### config.mk
export PLATFORM = ihp-sg13g2
export DESIGN_NAME = mem_arb
export DESIGN_NICKNAME = d
export VERILOG_FILES = /design/src/rtl/mem_arb.sv
export SDC_FILE = /design/constraint.sdc
export NUM_CORES = 1
export LEC_CHECK = 0
export ABC_AREA = 0
export BUFFER_PORTS_ARGS = -buffer_cell sg13g2_buf_2
export CORE_MARGIN = 18
export CORE_UTILIZATION = 38
export DETAILED_ROUTE_END_ITERATION = 12
export GPL_TIMING_DRIVEN = 1
export MAX_ROUTING_LAYER = Metal4
export SLEW_MARGIN = 20
export SYNTH_ARGS = -nofsm -noshare
export SYNTH_HDL_FRONTEND = slang
export SYNTH_SLANG_ARGS = --single-unit
### constraint.sdc
create_clock -name clk -period 1.15 [get_ports clk]
set_input_delay 0.1725 -clock clk [delete_from_list [all_inputs] [get_ports clk]]
set_output_delay 0.1725 -clock clk [all_outputs]
set_load 0.03 [all_outputs]
### src/rtl/mem_arb.sv
`default_nettype none
// ============================================================================
// Module      : mem_arb
// Description : Round-robin arbiter and fixed-latency sequencer that shares
//               one 32-bit memory port between the instruction-fetch path and
//               the load/store data path.
//
//               Ports
//                 clk, rst_f            clock, synchronous active-high reset
//                 f_req/f_addr          fetch request (level) and address
//                 f_rdata/f_done        fetched word (held), completion pulse
//                 d_req/d_we/d_addr/    data request (level), store select,
//                 d_wdata               address and store data
//                 d_rdata/d_done        load data (held), completion pulse
//                 m_en/m_we/m_addr/     memory strobe, write enable, address,
//                 m_wdata/m_rdata       write data and read data
//                 busy                  high while a transaction is in flight
// Revision    : 1.0 - initial release
// ============================================================================
module mem_arb #(
    parameter int AW  = 16,
    parameter int DW  = 32,
    parameter int LAT = 2
) (
    input  logic          clk,
    input  logic          rst_f,
    input  logic          f_req,
    input  logic [AW-1:0] f_addr,
    output logic [DW-1:0] f_rdata,
    output logic          f_done,
    input  logic          d_req,
    input  logic          d_we,
    input  logic [AW-1:0] d_addr,
    input  logic [DW-1:0] d_wdata,
    output logic [DW-1:0] d_rdata,
    output logic          d_done,
    output logic          m_en,
    output logic          m_we,
    output logic [AW-1:0] m_addr,
    output logic [DW-1:0] m_wdata,
    input  logic [DW-1:0] m_rdata,
    output logic          busy
);

    localparam logic [1:0] c_ST_IDLE  = 2'd0;
    localparam logic [1:0] c_ST_ISSUE = 2'd1;
    localparam logic [1:0] c_ST_WAIT  = 2'd2;
    localparam logic [1:0] c_ST_DONE  = 2'd3;

    localparam logic       c_OWN_FETCH = 1'b0;
    localparam logic       c_OWN_DATA  = 1'b1;

    localparam logic [3:0] c_LAT = 4'(LAT);

    logic [1:0]    r_state;
    logic [1:0]    w_state_next;
    logic          r_owner;
    logic          r_last_owner;
    logic          r_we;
    logic [AW-1:0] r_addr;
    logic [DW-1:0] r_wdata;
    logic [3:0]    r_cnt;
    logic [DW-1:0] r_f_rdata;
    logic [DW-1:0] r_d_rdata;

    logic          w_any_req;
    logic          w_grant;
    logic          w_grant_data;
    logic          w_last_wait;
    logic          w_capture;

    assign w_any_req   = f_req | d_req;
    assign w_grant     = (r_state == c_ST_IDLE) & w_any_req;
    // Under contention the port that did not win last time takes the grant.
    assign w_grant_data = d_req & (~f_req | (r_last_owner == c_OWN_FETCH));
    assign w_last_wait = (r_state == c_ST_WAIT) & (r_cnt == c_LAT);
    assign w_capture   = w_last_wait & ~r_we;

    // ------------------------------------------------------------------
    // State register
    // ------------------------------------------------------------------
    always_ff @(posedge clk) begin
        if (rst_f) begin
            r_state <= c_ST_IDLE;
        end else begin
            r_state <= w_state_next;
        end
    end

    // ------------------------------------------------------------------
    // Next-state logic
    // ------------------------------------------------------------------
    always_comb begin
        w_state_next = r_state;
        case (r_state)
            c_ST_IDLE:  if (w_any_req)   w_state_next = c_ST_ISSUE;
            c_ST_ISSUE:                  w_state_next = c_ST_WAIT;
            c_ST_WAIT:  if (w_last_wait) w_state_next = c_ST_DONE;
            c_ST_DONE:                   w_state_next = c_ST_IDLE;
            default:                     w_state_next = c_ST_IDLE;
        endcase
    end

    // ------------------------------------------------------------------
    // Transaction latches, latency counter and read-data capture
    // ------------------------------------------------------------------
    always_ff @(posedge clk) begin
        if (rst_f) begin
            r_owner      <= c_OWN_FETCH;
            r_last_owner <= c_OWN_DATA;   // fetch wins the first contention
            r_we         <= 1'b0;
            r_addr       <= '0;
            r_wdata      <= '0;
            r_cnt        <= 4'd0;
            r_f_rdata    <= '0;
            r_d_rdata    <= '0;
        end else begin
            if (w_grant) begin
                r_owner      <= w_grant_data;
                r_last_owner <= w_grant_data;
                r_we         <= w_grant_data & d_we;
                r_addr       <= w_grant_data ? d_addr : f_addr;
                // A fetch carries no write data, so the port keeps the last
                // store value rather than picking up an unrelated d_wdata.
                if (w_grant_data) begin
                    r_wdata <= d_wdata;
                end
            end

            if (r_state == c_ST_ISSUE) begin
                r_cnt <= 4'd1;
            end else if ((r_state == c_ST_WAIT) && (r_cnt != c_LAT)) begin
                r_cnt <= r_cnt + 4'd1;
            end

            if (w_capture) begin
                if (r_owner == c_OWN_DATA) begin
                    r_d_rdata <= m_rdata;
                end else begin
                    r_f_rdata <= m_rdata;
                end
            end
        end
    end

    // ------------------------------------------------------------------
    // Outputs (decoded from registered state only)
    // ------------------------------------------------------------------
    assign m_en    = (r_state == c_ST_ISSUE);
    assign m_we    = m_en & r_we;
    assign m_addr  = r_addr;
    assign m_wdata = r_wdata;
    assign f_done  = (r_state == c_ST_DONE) & (r_owner == c_OWN_FETCH);
    assign d_done  = (r_state == c_ST_DONE) & (r_owner == c_OWN_DATA);
    assign busy    = (r_state != c_ST_IDLE);
    assign f_rdata = r_f_rdata;
    assign d_rdata = r_d_rdata;

endmodule
`default_nettype wire

### ihp-sg13g2_excerpts/config.mk
# Some lines of ihp-sg13g2/config.mk
# The design's config.mk overrides what is set with ?=.
export DONT_USE_CELLS += \
sg13g2_lgcp_1 \
sg13g2_sighold \
sg13g2_slgcp_1 \
sg13g2_dfrbp_2
export IO_PLACER_V ?= Metal2
export IO_PLACER_H ?= Metal3
export MIN_ROUTING_LAYER    ?= Metal2
export MAX_ROUTING_LAYER    ?= Metal5
### ihp-sg13g2_excerpts/tech.lef
# Some lines of ihp-sg13g2/lef/sg13g2_tech.lef
LAYER Metal2
  TYPE ROUTING ;
  DIRECTION VERTICAL ;
  PITCH 0.48 ;
  WIDTH 0.20 ;
END Metal2
LAYER Metal3
  TYPE ROUTING ;
  DIRECTION HORIZONTAL ;
  PITCH 0.42 ;
  WIDTH 0.20 ;
END Metal3
LAYER Metal4
  TYPE ROUTING ;
  DIRECTION VERTICAL ;
  PITCH 0.48 ;
  WIDTH 0.20 ;
END Metal4
LAYER Metal5
  TYPE ROUTING ;
  DIRECTION HORIZONTAL ;
  PITCH 0.42 ;
  WIDTH 0.20 ;
END Metal5
# Some lines of ihp-sg13g2/lef/sg13g2_stdcell.lef
SITE CoreSite
  CLASS CORE ;
  SIZE 0.48 BY 3.78 ;
END CoreSite
### ihp-sg13g2_excerpts/setRC.tcl
# Some lines of ihp-sg13g2/setRC.tcl
# Resistance in kohm and capacitance in pF, per um of wire. Final timing uses extracted values instead.
set_layer_rc -layer Metal2 -resistance 2.53519E-03 -capacitance 1.69121E-04
set_layer_rc -layer Metal3 -resistance 1.54329E-03 -capacitance 1.82832E-04
set_layer_rc -layer Metal4 -resistance 6.31424E-04 -capacitance 1.66454E-04
set_layer_rc -layer Metal5 -resistance 6.84051E-04 -capacitance 8.57431E-05
set_wire_rc -signal -resistance 2.07259E-03 -capacitance 1.73072E-04
set_wire_rc -clock -resistance 2.48603E-03 -capacitance 1.44812E-04
### ihp-sg13g2_excerpts/cells.lib
/* An excerpt, not the whole library; the values are those that the flow read. It holds, for a
   selection of cell families, the type with the most total area after synthesis of the first run.
   Some cells of the worst setup path after layout of the first run are included. Some of that
   path's arcs have their delay table, in full. Other cells, attributes and tables are omitted. */
/* ihp-sg13g2/lib/sg13g2_stdcell_typ_1p20V_25C.lib */
library (sg13g2_stdcell_typ_1p20V_25C) {
  delay_model : table_lookup;
  capacitive_load_unit (1,pf);
  leakage_power_unit : "1pW";
  time_unit : "1ns";
  voltage_unit : "1V";
  nom_temperature : 25;
  nom_voltage : 1.2;
  operating_conditions (sg13g2_stdcell_typ_1p20V_25C) {
    process : 1;
    temperature : 25;
    voltage : 1.2;
  }
  lu_table_template (TIMING_DELAY_7x7ds1) {
    variable_1 : input_net_transition;
    variable_2 : total_output_net_capacitance;
  }
  cell (sg13g2_a21oi_2) {
    area : 14.5152;
    cell_leakage_power : 228.946;
    pin (Y) {
      direction : "output";
      function : "!((A1*A2)+B1)";
    }
    pin (A1) {
      direction : "input";
      capacitance : 0.00581304;
    }
    pin (A2) {
      direction : "input";
      capacitance : 0.00608028;
    }
    pin (B1) {
      direction : "input";
      capacitance : 0.00564011;
    }
  }
  cell (sg13g2_buf_16) {
    area : 45.36;
    cell_leakage_power : 1385.39;
    pin (X) {
      direction : "output";
      function : "A";
    }
    pin (A) {
      direction : "input";
      capacitance : 0.0170499;
    }
  }
  cell (sg13g2_dfrbpq_1) {
    area : 48.9888;
    cell_leakage_power : 510.516;
    pin (Q) {
      direction : "output";
      function : "IQ";
    }
    pin (CLK) {
      direction : "input";
      capacitance : 0.00276968;
    }
    pin (D) {
      direction : "input";
      capacitance : 0.00141962;
    }
    pin (RESET_B) {
      direction : "input";
      capacitance : 0.00508666;
    }
    ff (IQ,IQN) {
      clear : "RESET_B'";
      clocked_on : "CLK";
      next_state : "D";
    }
  }
  cell (sg13g2_dfrbpq_2) {
    area : 50.8032;
    pin (Q) {
      direction : "output";
      function : "IQ";
      timing () {
        related_pin : "CLK";
        timing_sense : non_unate;
        timing_type : rising_edge;
        cell_rise (TIMING_DELAY_7x7ds1) {
          index_1 ("0.0186, 0.0966, 0.174, 0.3294, 0.6408, 1.263, 2.5074");
          index_2 ("0.001, 0.0468, 0.078, 0.1296, 0.216, 0.36, 0.6");
          values ( \
            "0.167479, 0.239245, 0.282804, 0.354412, 0.474129, 0.673521, 1.006", \
            "0.205028, 0.276785, 0.320311, 0.392013, 0.511729, 0.711206, 1.04357", \
            "0.230715, 0.302456, 0.345941, 0.417511, 0.537241, 0.736556, 1.0695", \
            "0.269105, 0.340814, 0.384362, 0.455974, 0.575667, 0.774967, 1.10725", \
            "0.3243, 0.396061, 0.439583, 0.511148, 0.630938, 0.830225, 1.16242", \
            "0.400433, 0.47233, 0.515871, 0.587529, 0.707205, 0.906748, 1.23883", \
            "0.502744, 0.575123, 0.618683, 0.690349, 0.810033, 1.00941, 1.34157" \
          );
        }
      }
    }
    pin (CLK) {
      direction : "input";
      capacitance : 0.00277906;
    }
    pin (D) {
      direction : "input";
      capacitance : 0.00142328;
    }
    pin (RESET_B) {
      direction : "input";
      capacitance : 0.00513072;
    }
    ff (IQ,IQN) {
      clear : "RESET_B'";
      clocked_on : "CLK";
      next_state : "D";
    }
  }
  cell (sg13g2_inv_2) {
    area : 7.2576;
    pin (Y) {
      direction : "output";
      function : "!(A)";
      timing () {
        related_pin : "A";
        timing_sense : negative_unate;
        timing_type : combinational;
        cell_fall (TIMING_DELAY_7x7ds1) {
          index_1 ("0.0186, 0.0966, 0.174, 0.3294, 0.6408, 1.263, 2.5074");
          index_2 ("0.001, 0.0468, 0.078, 0.1296, 0.216, 0.36, 0.6");
          values ( \
            "0.0173028, 0.0716669, 0.106156, 0.163123, 0.258475, 0.417396, 0.68226", \
            "0.0342181, 0.117249, 0.15504, 0.213225, 0.308645, 0.46743, 0.732307", \
            "0.0429622, 0.15119, 0.195612, 0.259395, 0.357625, 0.516723, 0.781222", \
            "0.0539328, 0.201876, 0.259013, 0.336465, 0.4471, 0.613105, 0.878538", \
            "0.0687964, 0.27678, 0.354385, 0.456963, 0.594909, 0.787725, 1.07158", \
            "0.0883517, 0.380479, 0.491683, 0.632519, 0.819937, 1.06572, 1.40555", \
            "0.113438, 0.515765, 0.676644, 0.88139, 1.14059, 1.48104, 1.92428" \
          );
        }
      }
    }
    pin (A) {
      direction : "input";
      capacitance : 0.00567488;
    }
  }
  cell (sg13g2_nand2_1) {
    area : 7.2576;
    cell_leakage_power : 81.2456;
    pin (Y) {
      direction : "output";
      function : "!(A*B)";
    }
    pin (A) {
      direction : "input";
      capacitance : 0.00288593;
    }
    pin (B) {
      direction : "input";
      capacitance : 0.00297812;
    }
  }
}
# Cells and area after synthesis of the first run, for the excerpt's cell types
[synth_cells_by_type]
columns = ["lib_cell", "n", "area_um2"]
rows = [
  ["dfrbpq_1", 121, 5927.6],
  ["nand2_1", 139, 1008.8],
  ["a21oi_2", 60, 870.9],
  ["buf_16", 7, 317.5],
  ["inv_2", 1, 7.3],
  ["types not in the excerpt (24)", 257, 2739.7],
  ["total", 585, 10871.8],
]

# Worst setup path after layout of the first run, arc by arc
# Loads are pin plus wire capacitance. Wire resistance can move a delay away from a plain table lookup.
[layout_path_start]
path_type = "flip-flop to output port"
launch_clk_at_ns = 0.3594
[layout_path_arcs]
columns = ["lib_cell", "arc", "edges", "input_wire_delay_ns", "input_slew_ns", "load_cap_pF", "arc_delay_ns"]
rows = [
  ["dfrbpq_2", "CLK to Q", "rise to rise", 0.0000, 0.0228, 0.0229, 0.2036],
  ["buf_8", "A to X", "rise to rise", 0.0002, 0.0582, 0.0269, 0.0853],
  ["inv_2", "A to Y", "rise to fall", 0.0001, 0.0280, 0.0064, 0.0262],
  ["nor3_2", "B to Y", "fall to rise", 0.0000, 0.0172, 0.0163, 0.1326],
  ["buf_8", "A to X", "rise to rise", 0.0004, 0.1349, 0.0330, 0.1186],
]
[layout_path_end]
t_arrival_ns = 0.9269
required_time_ns = 0.9775
setup_slack_ns = 0.0506

==> results of run 1 <==
-- what timing repair did --
action | CTS | global route
resized for setup | 8 | 3
setup buffers | 2 | 4
endpoints found under the hold margin | 95 | 0
hold buffers | 65 | 0
endpoints found under the setup margin | 4 | 4
pin swaps | 2 | 3
-- logic make-up after synthesis --
| family | synth area share |
|---|---|
| AO/OA/AOI/OAI | 0.143 |
| buffers and inverters | 0.0861 |
| flip-flops | 0.545 |
| other | 0.000668 |
| AND/OR/NAND/NOR | 0.225 |
-- final cells by class --
cell class / count / share of cell area
clock buffer: 49 / 0.0922
timing repair buffer: 365 / 0.240
sequential: 121 / 0.364
tie: 121 / 0.0538
multi-input combinational: 408 / 0.246
clock inverter: 7 / 0.00234
inverter: 5 / 0.00200
-- per-stage QoR --
| step | setup WS, ns | hold slack [ns] |
|---|---|---|
| 2_1_floorplan | 0.0879 | 0.272 |
| 3_3_place_gp | 0.0507 | 0.283 |
| 3_5_place_dp | 0.0548 | 0.287 |
| 4_1_cts | 0.0238 | 0.0398 |
| 5_1_grt | -0.00346 | 0.0482 |
| 6_report | 0.0506 | 0.0638 |
-- registers in the layout (all words and copies together), names as in the netlist --
name / count
r_cnt: 4
r_last_owner: 1
m_addr: 16
d_rdata: 32
m_wdata: 32
r_state: 2
r_owner: 1
f_rdata: 32
r_we: 1
-- Yosys cell counts (6+ instances only) --
cell / count
a21oi_1: 45
a21oi_2: 60
a221oi_1: 16
and2_1: 19
buf_1: 14
buf_16: 7
buf_2: 6
buf_4: 12
buf_8: 11
dfrbpq_1: 121
nand2_1: 139
nand2_2: 61
nor2_1: 23
nor3_1: 15
-- critical path, cell delays in order (launching register included) --
cell      delay (ns)
dfrbpq_2        0.20
buf_8           0.09
inv_2           0.03
nor3_2          0.13
buf_8           0.12
-- per-layer routing --
layer | up-vias | share of wire | wire length, um | GRT usage
Metal5 | - | 0 | 0 | -
Metal4 | 0 | 0.0060 | 154 | 0.000318
Metal3 | 34 | 0.48 | 12300 | 0.140
Metal2 | 2340 | 0.51 | 13200 | 0.189
Metal1 | 2896 | - | - | -
-- worst paths after layout --
path         slack [ns]                       end  depth (start not counted)               startpoint
min                0.06    m_addr[2]$_SDFFE_PP0P_                          3                f_addr[2]
min reg2reg        0.29   m_wdata[4]$_SDFFE_PP0P_                          2  m_wdata[4]$_SDFFE_PP0P_
max                0.05                    f_done                          4  r_state[1]$_SDFFE_PP0P_
max reg2reg        0.06  f_rdata[13]$_SDFFE_PP0P_                          7  r_state[0]$_SDFFE_PP0P_
-- where the power goes --
part | switching, mW | internal, mW | total (mW)
clock | 1.64 | 4.13 | 5.77
sequential | 0.0582 | 5.92 | 5.98
combinational | 0.606 | 0.470 | 1.08
total | 2.30 | 10.5 | 12.8
==> flow_metrics.tcl, run 1 <==
set metrics [dict create \
    status "complete, but fails checks" \
    failed_checks "fanout limit" \
    multi_input_area_um2 4010 \
    power.total_mw 12.8 \
    cts_buffer_depth 3 \
    crit_type "reg2out" \
    fin_util 0.582 \
    cts.sinks 121 \
    dp_cells 949 \
    ant_nets 0 \
    track_usage 0.112 \
    cts_tree "built" \
    viasPerCell 4.90 \
    dpl_cell_area_um2 13600 \
    die_w_um 205 \
    synth_cells 585 \
    n_antenna_cell 0 \
    period_needed_ns 1.10 \
    grt_max_degree 17 \
    syn_area_um2 10900 \
    worstPathArrival_ns 0.93 \
    rows 44 \
    fill_cells 1495 \
    wire_per_inst_um 23.8 \
    synth_top_area_frac 0.545 \
    drv_fanout 1 \
    drt_pass1_iterations 4 \
    slew_headroom 0.911 \
    clock-skew-final_ns 0.00358 \
    num_tap_cells 0 \
    grt_pass1_wl_mm 38.9 \
    design_area_um2 16300 \
    die-area_um2 42100 \
    finalSetupViolCount 0 \
    numCtsBuffers 49 \
    mostFrequentLayoutCells "227 x buf_2, 139 x nand2_1, 121 x tiehi" \
    gp_congestion 0.706 \
    antenna_found_initial 0 \
    rsz0062_at_grt "true" \
    timing.final.crit_share 0.956 \
    finalSetupTns_ns 0 \
    pin_count 218 \
    leakagePower_nw 861 \
    worst-slew-pin-transition_ns 0.222 \
    slew_viol_final 0 \
    core_um2 28000 \
    synth_area_leaders "dfrbpq_1 55%, nand2_1 9.3%, a21oi_2 8.0%, nand2_2 6.1%, a21oi_1 3.8%" \
    crit_fanout 5 \
    nets 1172 \
    area_delta_synth_final_pct 50.0 \
    routed_wl_mm 25.6 \
    register_area_um2 5930 \
    start_kind "register" \
    start_util 0.388 \
    grt_overflow_total 0 \
    drtIter0Drc 185 \
    grt_pass1_vias 5834 \
    htree_levels 5 \
    fmax_mhz 910 \
    drcViolationCount 0 \
    synth_cell_types 29 \
    yosysTopAreaCell "dfrbpq_1" \
    finalNonFillerCells 1076 \
    hold_violations 0 \
    clk_latency_ns 0.36 \
    peakVddDrop_mv 10.9 \
    cts-root-buf "buf_8" \
    vias 5270 \
    postSynthAreaPerCell_um2 18.6 \
    clk_pin_slew_ns 0.02 \
    yosysSeqAreaShare 0.545 \
    cap_violations 0 \
    hp-class "in2reg" \
    synth_ff_type "dfrbpq_1" \
    port_buffers 217 \
    die-height_um 205 \
    drive_gt1_frac 0.401 \
    place_hpwl_mm 19.7 \
    synth-warning-count 1 \
    cp_data_required_time_ns 0.98 \
    pwr_density_cell_nw_per_um2 786 \
    layout_commonest_cell "buf_2" \
    ys_ff_latch 121 \
    end_kind "output port" \
]
(Power assumes the default switching activity.)
==> inputs of run 2 (changes only) <==
--- a/config.mk
+++ b/config.mk
@@ -7,8 +7,8 @@
 export LEC_CHECK = 0
 export ABC_AREA = 0
 export BUFFER_PORTS_ARGS = -buffer_cell sg13g2_buf_2
-export CORE_MARGIN = 18
 export CORE_UTILIZATION = 38
+export CTS_BUF_LIST = sg13g2_buf_4
 export DETAILED_ROUTE_END_ITERATION = 12
 export GPL_TIMING_DRIVEN = 1
 export MAX_ROUTING_LAYER = Metal4
==> flow_metrics.tcl, run 2 (synthesis gave the netlist of run 1 again) <==
set metrics [dict create \
    cp_data_required_time_ns 0.98 \
    viasPerCell 4.87 \
    cap_violations 0 \
    die_w_um 204 \
    start_kind "register" \
    htree_levels 5 \
    num_tap_cells 0 \
    worstPathCellList "buf_8 > nor2_2 > and2_1 > buf_8" \
    grt_pass1_wl_mm 39.4 \
    crit_type "reg2out" \
    seq_power_share 0.606 \
    die-area_um2 41700 \
    max_stage_delay_ns 0.22 \
    dp_cells 955 \
    start_util 0.388 \
    timing.final.crit_share 0.995 \
    critical_path.most_common_cell "buf_8" \
    die-height_um 204 \
    cts_tree "built" \
    end_kind "output port" \
    wire_per_inst_um 23.9 \
    grt_pass1_vias 5788 \
    finalSetupViolCount 0 \
    clk_latency_ns 0.38 \
    vias 5281 \
    numCtsBuffers 49 \
    place_hpwl_mm 19.8 \
    routed_wl_mm 26.0 \
    setup_slack_ns 0.00567 \
    comb_power_share 0.116 \
    cts.sinks 121 \
    drtIter0Drc 177 \
    worstPathArrival_ns 0.97 \
    drive_gt1_frac 0.415 \
    finalNonFillerCells 1085 \
    pwr_density_cell_nw_per_um2 627 \
    area_delta_synth_final_pct 44.3 \
    status "complete, but fails checks" \
    crit_slowest_cell "dfrbpq_2" \
    pin_count 218 \
    gp_congestion 0.688 \
    place_ws_ns 0.00638 \
    slew_headroom 0.916 \
    antenna_found_initial 0 \
    grt_max_degree 17 \
    port_buffers 217 \
    crit_fanout 4 \
    core_um2 28000 \
    period_needed_ns 1.14 \
    clock_power_share 0.278 \
    drt_pass1_iterations 6 \
    rows 44 \
    power_switching_share 0.188 \
    hp-class "in2reg" \
    cts_buffer_depth 3 \
    drv_fanout 1 \
    ant_nets 0 \
    failed_checks "fanout limit" \
    drcViolationCount 0 \
    hold_violations 0 \
    slew_viol_final 0 \
    p_sw_mw 1.85 \
    cts-root-buf "buf_4" \
    leakagePower_nw 876 \
    layout_commonest_cell "buf_2" \
    mostFrequentLayoutCells "236 x buf_2, 138 x nand2_1, 121 x tiehi" \
    n_antenna_cell 0 \
    worst-slew-pin-transition_ns 0.211 \
    clock-skew-final_ns 0.00572 \
    intPower_mw 7.99 \
    clk_pin_slew_ns 0.04 \
    rsz0062_at_grt "true" \
    nets 1181 \
    peakVddDrop_mv 8.20 \
    grt_overflow_total 0 \
    track_usage 0.115 \
    fmax_mhz 874 \
]
run 2: cell types whose count changed in the layout (fill, tap and decap cells not counted), moves of 5 or more:
cell    change
buf_2       +9
buf_8      -29
buf_1       -5
buf_4      +50
buf_16     -16
run 2: power groups by stage:
stage / combinational, mW / sequential (mW) / clock [mW]
global route: 1.25 / 5.97 / 3.00
CTS: 1.08 / 5.96 / 2.78
floorplan: 0.446 / 6.14 / 0
detailed placement: 0.924 / 6.02 / 0
global placement: 0.918 / 6.01 / 0
finish: 1.14 / 5.96 / 2.74
run 2: stage by stage:
stage / util / hold WS (ns) / setup TNS, ns / power (mW) / instance area (um2)
after floorplan: - / 0.272 / 0 / 6.58 / 11700
after global routing: 0.560 / 0.00480 / -0.538 / 10.2 / 15700
final: 0.560 / 0.0315 / 0 / 9.84 / 15700
after global placement: 0.485 / 0.284 / 0 / 6.93 / 13600
after CTS: 0.553 / 0.0205 / -0.00404 / 9.82 / 15500
after detailed placement: 0.485 / 0.287 / 0 / 6.94 / 13600
run 2: area by class of cell:
| type | instances | area [um2] |
|---|---|---|
| Timing Repair Buffer | 374 | 4070 |
| Clock buffer | 49 | 711 |
| Inverter | 5 | 36.3 |
| Tie cell | 121 | 878 |
| Fill cell | 1535 | 12300 |
| Clock inverter | 7 | 38.1 |
| Multi-Input combinational cell | 408 | 4030 |
| Sequential cell | 121 | 5930 |
run 2: metal layers:
metal,global-route usage,up-vias,wire (um)
Metal5,-,-,0
Metal3,0.140,59,12200
Metal1,-,2907,-
Metal4,0,0,291
Metal2,0.199,2315,13500
run 2: critical path, delay by kind of cell, from the launching register on:
| family | cells | cell delay [ns] |
|---|---|---|
| DFF | 1 | 0.22 |
| and+or+nand+nor | 2 | 0.20 |
| buffers and inverters | 2 | 0.17 |
run 2: timing repair:
item                                    CTS  global route
hold buffers                             65             0
setup buffers                             2             7
gates cloned                              0             0
endpoints found under the setup margin    5           109
pin swaps                                 2             7
resized for setup                        13            29
endpoints found under the hold margin    97             0
run 2: worst paths after layout:
check                          start                        to  slack (ns)  cells after the start
min                            rst_f   m_addr[12]$_SDFFE_PP0P_        0.03                      2
max reg2reg  r_state[1]$_SDFFE_PP0P_  m_wdata[16]$_SDFFE_PP0P_        0.05                      8
max          r_state[1]$_SDFFE_PP0P_                      m_we       0.006                      4
min reg2reg  d_rdata[0]$_SDFFE_PP0P_   d_rdata[0]$_SDFFE_PP0P_        0.29                      2
==> inputs of run 3 (changes only) <==
==> constraint.sdc (replaced) <==
create_clock -name clk -period 1.1 [get_ports clk]
set_input_delay 0.165 -clock clk [delete_from_list [all_inputs] [get_ports clk]]
set_output_delay 0.165 -clock clk [all_outputs]
set_load 0.03 [all_outputs]
==> flow_metrics.tcl, run 3 (synthesis gave the netlist of run 1 again) <==
set metrics [dict create \
    timing.final.crit_share 1.06 \
    min_from "f_addr[9]" \
    dpl_cell_area_um2 13600 \
    metal3_length_mm 12.2 \
    die-area_um2 41700 \
    htree_levels 5 \
    end_kind "output port" \
    whs_path_depth 3 \
    port_buffers 217 \
    grt_pass1_wl_mm 39.8 \
    num_tap_cells 0 \
    grt_max_degree 17 \
    register_area_um2 5930 \
    design_area_um2 15800 \
    drcViolationCount 0 \
    drv_fanout 1 \
    track_usage 0.116 \
    cp.buffers_inverters 3 \
    drtIter0Drc 167 \
    die_w_um 204 \
    finalSetupTns_ns -0.199 \
    period_needed_ns 1.16 \
    clk_pin_slew_ns 0.03 \
    cts_buffer_depth 3 \
    area_delta_synth_final_pct 45.3 \
    mostFrequentLayoutCells "235 x buf_2, 139 x nand2_1, 121 x tiehi" \
    worst-slew-pin-transition_ns 0.241 \
    grt_pass1_vias 5900 \
    setup_slack_ns -0.0641 \
    n_antenna_cell 0 \
    max_stage_delay_ns 0.19 \
    slew_viol_final 0 \
    vias 5438 \
    r2r-start "r_state[1]$_SDFFE_PP0P_" \
    place_hpwl_mm 20.0 \
    clock-skew-final_ns 0.0123 \
    worstPathCellList "buf_8 > buf_16 > nor2_2 > and2_1 > buf_8" \
    antenna_found_initial 0 \
    start_kind "register" \
    worstPathArrival_ns 1.00 \
    viasPerCell 4.99 \
    power.total_mw 10.3 \
    start_util 0.388 \
    reg2reg_to "f_rdata[21]$_SDFFE_PP0P_" \
    crit_slowest_cell "dfrbpq_2" \
    metal2Wirelength_mm 14.0 \
    status "complete, but fails checks" \
    leakagePower_nw 861 \
    routed_wl_mm 26.5 \
    crit_type "reg2out" \
    clk_latency_ns 0.39 \
    numCtsBuffers 49 \
    peakVddDrop_mv 22.1 \
    hp-class "in2reg" \
    finalSetupViolCount 5 \
    multi_input_area_um2 4030 \
    hold_violations 0 \
    wl_metal4_um 290 \
    wire_per_inst_um 24.3 \
    r2r_cells 7 \
    cp_data_required_time_ns 0.94 \
    cts_tree "built" \
    r2r_slack_ns 0.03 \
    grt_overflow_total 0 \
    rows 44 \
    slew_headroom 0.904 \
    drt_pass1_iterations 4 \
    cts.sinks 121 \
    fmax_mhz 859 \
    core_um2 28000 \
    crit_fanout 4 \
    die-height_um 204 \
    pin_count 218 \
    ant_nets 0 \
    min_delay_worst_endpoint "m_addr[9]$_SDFFE_PP0P_" \
    rsz0062_at_grt "true" \
    crit_family "buffers and inverters" \
    cts-root-buf "buf_4" \
    place_ws_ns 0.0412 \
    pwr_density_cell_nw_per_um2 650 \
    gp_congestion 0.715 \
    cap_violations 0 \
    drive_gt1_frac 0.417 \
    fill_cells 1576 \
    failed_checks "fanout limit, setup timing" \
    nets 1185 \
    critical_path.most_common_cell "buf_8" \
    layout_commonest_cell "buf_2" \
]
[run 3: cell count changes in the layout (fill, tap and decap cells not counted), moves of 2 or more]
cell | previous run | this run
a21oi_1 | 44 | 42
a21oi_2 | 61 | 63
dlygate4sd3_1 | 65 | 67
buf_4 | 55 | 59
[run 3: final cells by class]
class	instances	share of cell area
Clock inverter	7	0.00241
Multi-Input combinational cell	408	0.255
Sequential cell	121	0.375
Timing Repair Buffer	378	0.264
Tie cell	121	0.0556
Inverter	5	0.00241
Clock buffer	49	0.0450
[run 3: power by group]
part / internal [mW] / switching, mW / total [mW]
registers: 6.17 / 0.0619 / 6.23
logic: 0.535 / 0.654 / 1.19
clock network: 1.64 / 1.21 / 2.85
total: 8.34 / 1.93 / 10.3
[run 3: through the flow]
step                      utilization  hold WS, ns  std cells
after floorplan                     -        0.264        705
after global placement          0.484        0.285        950
after detailed placement        0.484        0.288        950
after CTS                       0.559       0.0123       1085
after global routing            0.564      0.00644       1089
final                           0.564       0.0373       1089
[run 3: timing repair]
action	in CTS	in global routing
hold buffers	67	0
endpoints found under the hold margin	98	0
endpoints found under the setup margin	5	107
setup buffers	12	7
pin swaps	4	5
resized for setup	26	26
[run 3: worst max path at each step]
| stage | start | to | depth (start not counted) |
|---|---|---|---|
| after detailed placement | r_owner$_SDFFE_PP0P_ | d_rdata[15]$_SDFFE_PP0P_ | 6 |
| after global placement | r_state[1]$_SDFFE_PP0P_ | f_rdata[18]$_SDFFE_PP0P_ | 6 |
| after CTS | r_state[1]$_SDFFE_PP0P_ | m_we | 5 |
| final | r_state[1]$_SDFFE_PP0P_ | m_we | 5 |
| after floorplan | r_state[1]$_SDFFE_PP0P_ | m_we | 4 |
| after global routing | r_state[1]$_SDFFE_PP0P_ | m_we | 5 |
[run 3: worst register-to-register path, stage delays in order (launching register included)]
cell	delay, ns
dfrbpq_2	0.20
buf_1	0.09
nor2b_2	0.14
and4_1	0.18
buf_8	0.11
buf_8	0.09
nand2_2	0.06
a21oi_2	0.07
[run 3: routing by layer]
layer / GRT usage / part of all wire / up-vias
Metal1: - / - / 2920
Metal2: 0.202 / 0.53 / 2472
Metal3: 0.139 / 0.46 / 46
Metal4: 0 / 0.011 / 0
Metal5: - / 0 / -
